### src/rtl/rca_result_checker_sat_counter.sv
// Saturating up-counter with synchronous clear; holds at all-ones.
module sat_counter #(
   parameter int unsigned CNT_W = 16
) (
   input  logic             clk,
   input  logic             rst,
   input  logic             inc,
   input  logic             clr,
   output logic [CNT_W-1:0] q
);

   // Clear has priority over increment; increment stops at the saturation value.
   always_ff @(posedge clk or posedge rst) begin
      if (rst) begin
         q <= '0;
      end else if (clr) begin
         q <= '0;
      end else if (inc && (q != '1)) begin
         q <= q + {{(CNT_W-1){1'b0}}, 1'b1};
      end
   end

endmodule

### config.mk
export PLATFORM = ihp-sg13g2
export DESIGN_NAME = sat_counter
export DESIGN_NICKNAME = d
export VERILOG_FILES = /design/src/rtl/rca_result_checker_sat_counter.sv
export SDC_FILE = /design/constraint.sdc
export NUM_CORES = 1
export LEC_CHECK = 0
export BUFFER_PORTS_ARGS = -buffer_cell sg13g2_buf_2
export CAP_MARGIN = 20
export CELL_PAD_IN_SITES_DETAIL_PLACEMENT = 1
export CELL_PAD_IN_SITES_GLOBAL_PLACEMENT = 1
export CORE_AREA = 24 24 87 90
export DETAILED_ROUTE_END_ITERATION = 6
export DIE_AREA = 0 0 111 114
export GPL_ROUTABILITY_DRIVEN = 0
export PLACE_DENSITY_LB_ADDON = 0.1
export SETUP_SLACK_MARGIN = 0.05
export SYNTH_ARGS = -nofsm -noshare
export SYNTH_HDL_FRONTEND = slang
export SYNTH_SLANG_ARGS = --single-unit
### constraint.sdc
create_clock -name clk -period 1.9 [get_ports clk]
set_clock_uncertainty 0.05 [all_clocks]
set_input_delay 0.57 -clock clk [delete_from_list [all_inputs] [get_ports clk]]
set_output_delay 0.57 -clock clk [all_outputs]
set_load 0.02 [all_outputs]
* Yosys cells after proc, flatten, opt, wreduce, memory -nomap -nowiden
Index checks and enable logic that the tools add are counted.
** Storage, ports and cells
- Bits in registers :: 16
- Input port bits :: 4
- Output and inout bits :: 16
- Logic and storage cells :: 7
** Cells by class
- Add/subtract/negate cells :: 1
- Equal/unequal tests :: 1
- Mux-type cells :: 2
- Reductions and logical operators :: 2
** Operator list (count)
- $mux 16 :: 2
- $add 16x1->16 const B :: 1
- $ne 16x16->1 const B :: 1
- $reduce_bool 2->1 :: 1
- $logic_and 1x1->1 :: 1

* Depth between registers and ports, before layout
Gate-level depths: netlist of the first run.
- Depth in word-level cells :: 4
- Depth in mapped cells :: 5
- Mapped depth without buffers :: 4

* Worst setup path after synthesis of the first run
Ideal clock, no wire load.
- Path type :: input-to-reg
- Start :: input inc
- End :: register q[9]
- Arrival time :: 1.265 ns
- Required time :: 1.728 ns
- Path slack :: 0.463 ns
- Cell stages on the path :: 5
- Path buffers :: 1
- Cell sequence :: and3_1 -> buf_1 -> nand3_1 -> nor3_1 -> mux2_1
** On the way
- Word-level cells in the longest chain between the ends :: 2
** Ends and longest elaborated chain
- start: declaration :: line 7 : input logic inc,
- $logic_and 1x1->1 :: line 18 : end else if (inc && (q != '1)) begin
- $reduce_bool 2->1 (no source line)
- end signal: assignment :: line 19 : q <= q + {{(CNT_W-1){1'b0}}, 1'b1};
- end: declaration :: line 9 : output logic [CNT_W-1:0] q
No other way between the ends.
A chain may end at the register's enable or synchronous reset.

* Worst setup path in the final report of the first run
Ends and elaborated chain as after synthesis.

==> impl_metrics.env, run 1 <==
export IMPL_yosysSeqAreaShare_pct=50.2
export IMPL_fp_dieH_um=114
export IMPL_min_from="q[15]"
export IMPL_place_hpwl_um=2620
export IMPL_area_growth_pct=14.4
export IMPL_cts_hold_buf=0
export IMPL_synth_area_um2=1560
export IMPL_leakage_uw=0.120
export IMPL_syn_nets=101
export IMPL_largest_register_ffs=16
export IMPL_clk_pin_slew_worst_paths_ns=0.05
export IMPL_grt_start_max_net_pins=9
export IMPL_critPathRequiredTime_ns=1.92
export IMPL_cts_buffer_depth=2
export IMPL_outcome="completed"
export IMPL_max_freq_ghz=0.701
export IMPL_num_rows=16
export IMPL_grt_pass1_wl_um=5310
export IMPL_synthDistinctLibCells=18
export IMPL_antenna_left=0
export IMPL_grt_pass1_vias=811
export IMPL_ff_latch_area_um2=784
export IMPL_numCtsBuffers=5
export IMPL_instances_no_fill=122
export IMPL_dp_cells=117
export IMPL_layout_drive_gt1_share_pct=22.1
export IMPL_power_uw=604
export IMPL_routedWlPerCell_um=27.0
export IMPL_dpl_cell_area_um2=1740
export IMPL_crit_type="in2reg"
export IMPL_viasPerCell=6.59
export IMPL_ctsResizeCount=0
export IMPL_slew_violations=0
export IMPL_synth_area_per_cell_um2=16.1
export IMPL_clk_latency_ns=0.19
export IMPL_start_util_pct=41.1
export IMPL_crit_fanout=7
export IMPL_drv_fanout=0
export IMPL_grt_setup_unrepaired="no"
export IMPL_htreeDepth=2
export IMPL_clock_sinks=16
export IMPL_drt_iter0_drc=82
export IMPL_portBuffers=19
export IMPL_cts_tree="done"
export IMPL_period_share_pct=75.1
export IMPL_vias=804
export IMPL_ys_ff_latch=16
export IMPL_worstHoldPathType="reg2reg"
export IMPL_io_pin_count=20
export IMPL_track_usage_pct=3.91
export IMPL_netlist_instances=97
export IMPL_max_cap_violations=0
export IMPL_ys_warn_count=1
export IMPL_setup_violations=0
export IMPL_finalCriticalPeriod_ns=1.43
export IMPL_worst_pin_slew_ns=0.299
export IMPL_fin_nets=128
export IMPL_finalHoldViolations=0
export IMPL_largest_register="q"
export IMPL_slew_headroom_pct=88.1
export IMPL_drcViolationCount=0
export IMPL_dr_pass1_iters=4
export IMPL_pwr_density_cell_nw_per_um2=338
export IMPL_cp_start_kind="input port"
export IMPL_top_regs="q (16)"
export IMPL_stdcell_area_um2=1790
export IMPL_r2r_start="q[13]"
export IMPL_multi_input_area_um2=719
export IMPL_die_x_um=111
export IMPL_tapCellCount=0
export IMPL_fp_dieArea_um2=12700
export IMPL_num_fill_cells=275
export IMPL_cts_root_buf="buf_2"
export IMPL_antenna_cells=0
export IMPL_crit_start="inc"
export IMPL_vdd_drop_max_v=0.00354
export IMPL_end_kind="register"
export IMPL_grt_overflow=0
export IMPL_core_um2=3800
export IMPL_antenna_found_initial=0
export IMPL_drt_total_wl_um=3290
export IMPL_worstPathArrival_ns=1.45
export IMPL_cts_setup_buffers=0
export IMPL_tns_ns=0
worst max-delay path, stage by stage:
cell	delay, ns
buf_2	0.08
and3_1	0.21
nand3_1	0.21
nor3_1	0.18
mux2_1	0.19
cell families after synthesis:
logic type,count (synthesis),share of synthesized area [%]
multiplexers,3,3.48
flip-flops,16,50.2
buffers and inverters,10,3.83
AND/OR/NAND/NOR,53,33.4
AO/OA/AOI/OAI,15,9.06
area by class of cell:
class	count	area share, %
flip-flops and latches	16	43.9
clock buffers	5	2.54
inverters	7	2.13
multi-input cells	71	40.2
repair buffers	23	11.3
cells in the final DEF, fill, tap and decap left out:
cell      count
mux2_1        3
a221oi_1      1
nand2_1       5
nor3_1       15
o21ai_1       2
buf_1         4
buf_2        24
inv_1         7
nor4_2        2
a21oi_1      12
and4_1        3
or4_2         1
nand4_1       5
nor2_1       10
nor2b_1       4
dfrbpq_1     16
and3_1        2
nand3b_1      1
nand3_1       5
layer usage:
| layer | GRT usage (%) | vias up | wire, um |
|---|---|---|---|
| Metal2 | 10.7 | 376 | 1830 |
| Metal4 | 0 | 0 | 70 |
| Metal1 | - | 415 | - |
| Metal5 | 0 | - | 0 |
| Metal3 | 5.66 | 13 | 1400 |
synthesized netlist by cell type, drive strengths merged:
library cell  count  area (um2)
nor3             15         136
nor4              2        43.5
nand4             5        54.4
and4              3        43.5
inv               7        38.1
mux2              3        54.4
a21oi            12         109
and3              2        25.4
a221oi            1        14.5
nand3             5        45.4
nor2             10        72.6
nor2b             4        36.3
or4               1        16.3
nand2             5        36.3
dfrbpq           16         784
o21ai             2        18.1
buf               3        21.8
nand3b            1        12.7
final timing paths:
check	endpoint	slack (ns)	cells after the start
setup / recovery	q[9]	0.47	5
hold / removal	q[15]	0.29	2
setup reg to reg	q[2]	0.57	4
hold reg to reg	q[15]	0.29	2
max in group asynchronous	q[12]	0.95	3
min in group asynchronous	q[11]	0.56	2
where the power goes:
part | switching (uW) | internal [uW] | total (uW)
clock network | 71.8 | 51.9 | 124
registers | 3.39 | 457 | 461
logic | 13.5 | 6.33 | 19.8
through the flow:
step | utilization (%) | setup WS, ns | hold slack [ns]
final | 47.0 | 0.473 | 0.288
after CTS | 47.0 | 0.470 | 0.290
after global placement | 45.8 | 0.312 | 0.266
after global routing | 47.0 | 0.391 | 0.319
after detailed placement | 45.8 | 0.269 | 0.276
after floorplan | - | 0.463 | 0.302
Note: power is estimated with default switching activity, not from simulation.
==> run 2: changes to the inputs <==
--- a/config.mk
+++ b/config.mk
@@ -9,9 +9,9 @@
 export CAP_MARGIN = 20
 export CELL_PAD_IN_SITES_DETAIL_PLACEMENT = 1
 export CELL_PAD_IN_SITES_GLOBAL_PLACEMENT = 1
-export CORE_AREA = 24 24 87 90
+export CORE_MARGIN = 24
+export CORE_UTILIZATION = 38
 export DETAILED_ROUTE_END_ITERATION = 6
-export DIE_AREA = 0 0 111 114
 export GPL_ROUTABILITY_DRIVEN = 0
 export PLACE_DENSITY_LB_ADDON = 0.1
 export SETUP_SLACK_MARGIN = 0.05
==> constraint.sdc (replaced) <==
create_clock -name clk -period 1.2 [get_ports clk]
set_clock_uncertainty 0.05 [all_clocks]
set_input_delay 0.36 -clock clk [delete_from_list [all_inputs] [get_ports clk]]
set_output_delay 0.36 -clock clk [all_outputs]
set_load 0.02 [all_outputs]
==> run 2 against run 1 <==
Against the previous run:
- first-iteration DRC count down 55%
- non-clock buffer count up 32
- critical endpoint is now q[13]
- via count up 13%
- critical path type is now reg2reg
- power up 67%
- global-route usage up 0.24 points
- register-to-register slack worse by 0.50 ns
- combinational power up 96%
- largest power group unchanged
==> impl_metrics.env, run 2 (synthesized netlist as in run 1, its figures left out) <==
export IMPL_final_common_cell="buf_2"
export IMPL_slew_headroom_pct=91.2
export IMPL_layout_common_cells="buf_2, buf_1, a21oi_1"
export IMPL_stdcell_area_um2=2110
export IMPL_largest_register_ffs=16
export IMPL_cts_tree="done"
export IMPL_largest_register="q"
export IMPL_tns_ns=0
export IMPL_start_util_pct=40.5
export IMPL_worstPathArrival_ns=1.16
export IMPL_cp_start_kind="register"
export IMPL_rrSetupSlack_ns=0.07
export IMPL_critPathSlowestCell="or4_2"
export IMPL_core_um2=3860
export IMPL_routedWlPerCell_um=23.0
export IMPL_critPathRequiredTime_ns=1.23
export IMPL_cts_hold_buf=0
export IMPL_period_share_pct=94.3
export IMPL_end_kind="register"
export IMPL_whs_ns=0.253
export IMPL_crit_family="simple AND/OR/NAND/NOR gates"
export IMPL_num_rows=16
export IMPL_setup_violations=0
export IMPL_worstHoldEndpoint="q[6]"
export IMPL_layout_drive_gt1_share_pct=31.8
export IMPL_crit_type="reg2reg"
export IMPL_critical_path_max_stage_delay_ns=0.25
export IMPL_antenna_found_initial=0
export IMPL_io_pin_count=20
export IMPL_min_from="clr"
export IMPL_cts_buffer_depth=2
export IMPL_r2r_end="q[13]"
export IMPL_place_hpwl_um=2740
export IMPL_fp_dieH_um=112
export IMPL_pwr_density_cell_nw_per_um2=477
export IMPL_drcViolationCount=0
export IMPL_antenna_left=0
export IMPL_grt_overflow=0
export IMPL_cts_root_buf="buf_2"
export IMPL_leakage_uw=0.102
export IMPL_hold_depth=2
export IMPL_clock_sinks=16
export IMPL_drt_metal2_wl_um=2070
export IMPL_clk_pin_slew_worst_paths_ns=0.06
export IMPL_dr_pass1_iters=4
export IMPL_track_usage_pct=4.15
export IMPL_max_freq_ghz=0.884
export IMPL_crit_fanout=3
export IMPL_crit_buf_inv=1
export IMPL_drt_iter0_drc=37
export IMPL_dr_wl_metal3_um=1530
export IMPL_instances_no_fill=157
export IMPL_grt_start_max_net_pins=9
export IMPL_dpl_cell_area_um2=1940
export IMPL_viasPerCell=5.78
export IMPL_drt_total_wl_um=3620
export IMPL_r2r_cells=5
export IMPL_numCtsBuffers=5
export IMPL_die_x_um=112
export IMPL_top_regs="q (16)"
export IMPL_portBuffers=19
export IMPL_fin_ws_ns=0.0688
export IMPL_r2r_start="q[3]"
export IMPL_dp_cells=138
export IMPL_clk_latency_ns=0.20
export IMPL_area_growth_pct=35.2
export IMPL_antenna_cells=0
export IMPL_worstHoldPathType="in2reg"
export IMPL_grt_setup_unrepaired="yes"
export IMPL_cp_num_cells=5
export IMPL_drv_fanout=0
export IMPL_finalCriticalPeriod_ns=1.13
export IMPL_vdd_drop_max_v=0.00363
export IMPL_htreeDepth=2
export IMPL_finalHoldViolations=0
export IMPL_fin_nets=160
export IMPL_outcome="completed"
export IMPL_grt_pass1_wl_um=5510
export IMPL_vias=907
export IMPL_slew_violations=0
export IMPL_num_fill_cells=282
export IMPL_max_cap_violations=0
export IMPL_crit_chain="nand4_1 > buf_2 > or4_2 > o21ai_1 > a21oi_1"
export IMPL_worst_pin_slew_ns=0.220
export IMPL_fp_dieArea_um2=12600
export IMPL_place_ws_ns=-0.131
export IMPL_grt_pass1_vias=904
export IMPL_tapCellCount=0
export IMPL_route_metal4_wl_um=23
## run 2: worst max path at each step
stage | from | endpoint
finish | q[3] | q[13]
global route | q[3] | q[14]
CTS | q[1] | q[14]
detailed placement | inc | q[14]
global placement | inc | q[14]
floorplan | inc | q[8]
## run 2: report_power, final
group / switching (uW) / total [uW] / internal (uW)
Clock: 130 / 241 / 110
Combinational: 25.2 / 38.8 / 13.6
Sequential: 3.63 / 728 / 724
## run 2: timing repair
| action | CTS | global route |
|---|---|---|
| setup buffers | 1 | 11 |
| pin swaps | 2 | 13 |
| gates resized for setup | 3 | 8 |
| hold endpoints to repair | 0 | 0 |
| endpoints found under the setup margin | 5 | 15 |
## run 2: cell type report
type                    instances  area, um2  area share [%]
multi-input cells              71        751            35.6
repair buffers                 55        459            21.7
clock buffers                   8       67.1            3.18
flip-flops and latches         16        797            37.7
inverters                       7       38.1            1.80
## run 2: per-stage QoR
step           total power (uW)  util (%)
2_1_floorplan               756         -
3_3_place_gp                776      50.1
3_5_place_dp                777      50.1
4_1_cts                    1010      52.3
5_1_grt                    1050      54.7
6_report                   1010      54.7
## run 2: layer usage
layer,vias up,part of all wire [%],global-route usage [%]
Metal5,-,0,0
Metal2,419,57,10.9
Metal4,0,0.64,0
Metal1,481,-,-
Metal3,7,42,6.26
## run 2: worst register-to-register path, stage delays in order, from the launching register on
cell	delay [ns]
dfrbpq_2	0.20
nand4_1	0.19
buf_2	0.14
or4_2	0.25
o21ai_1	0.11
a21oi_1	0.08
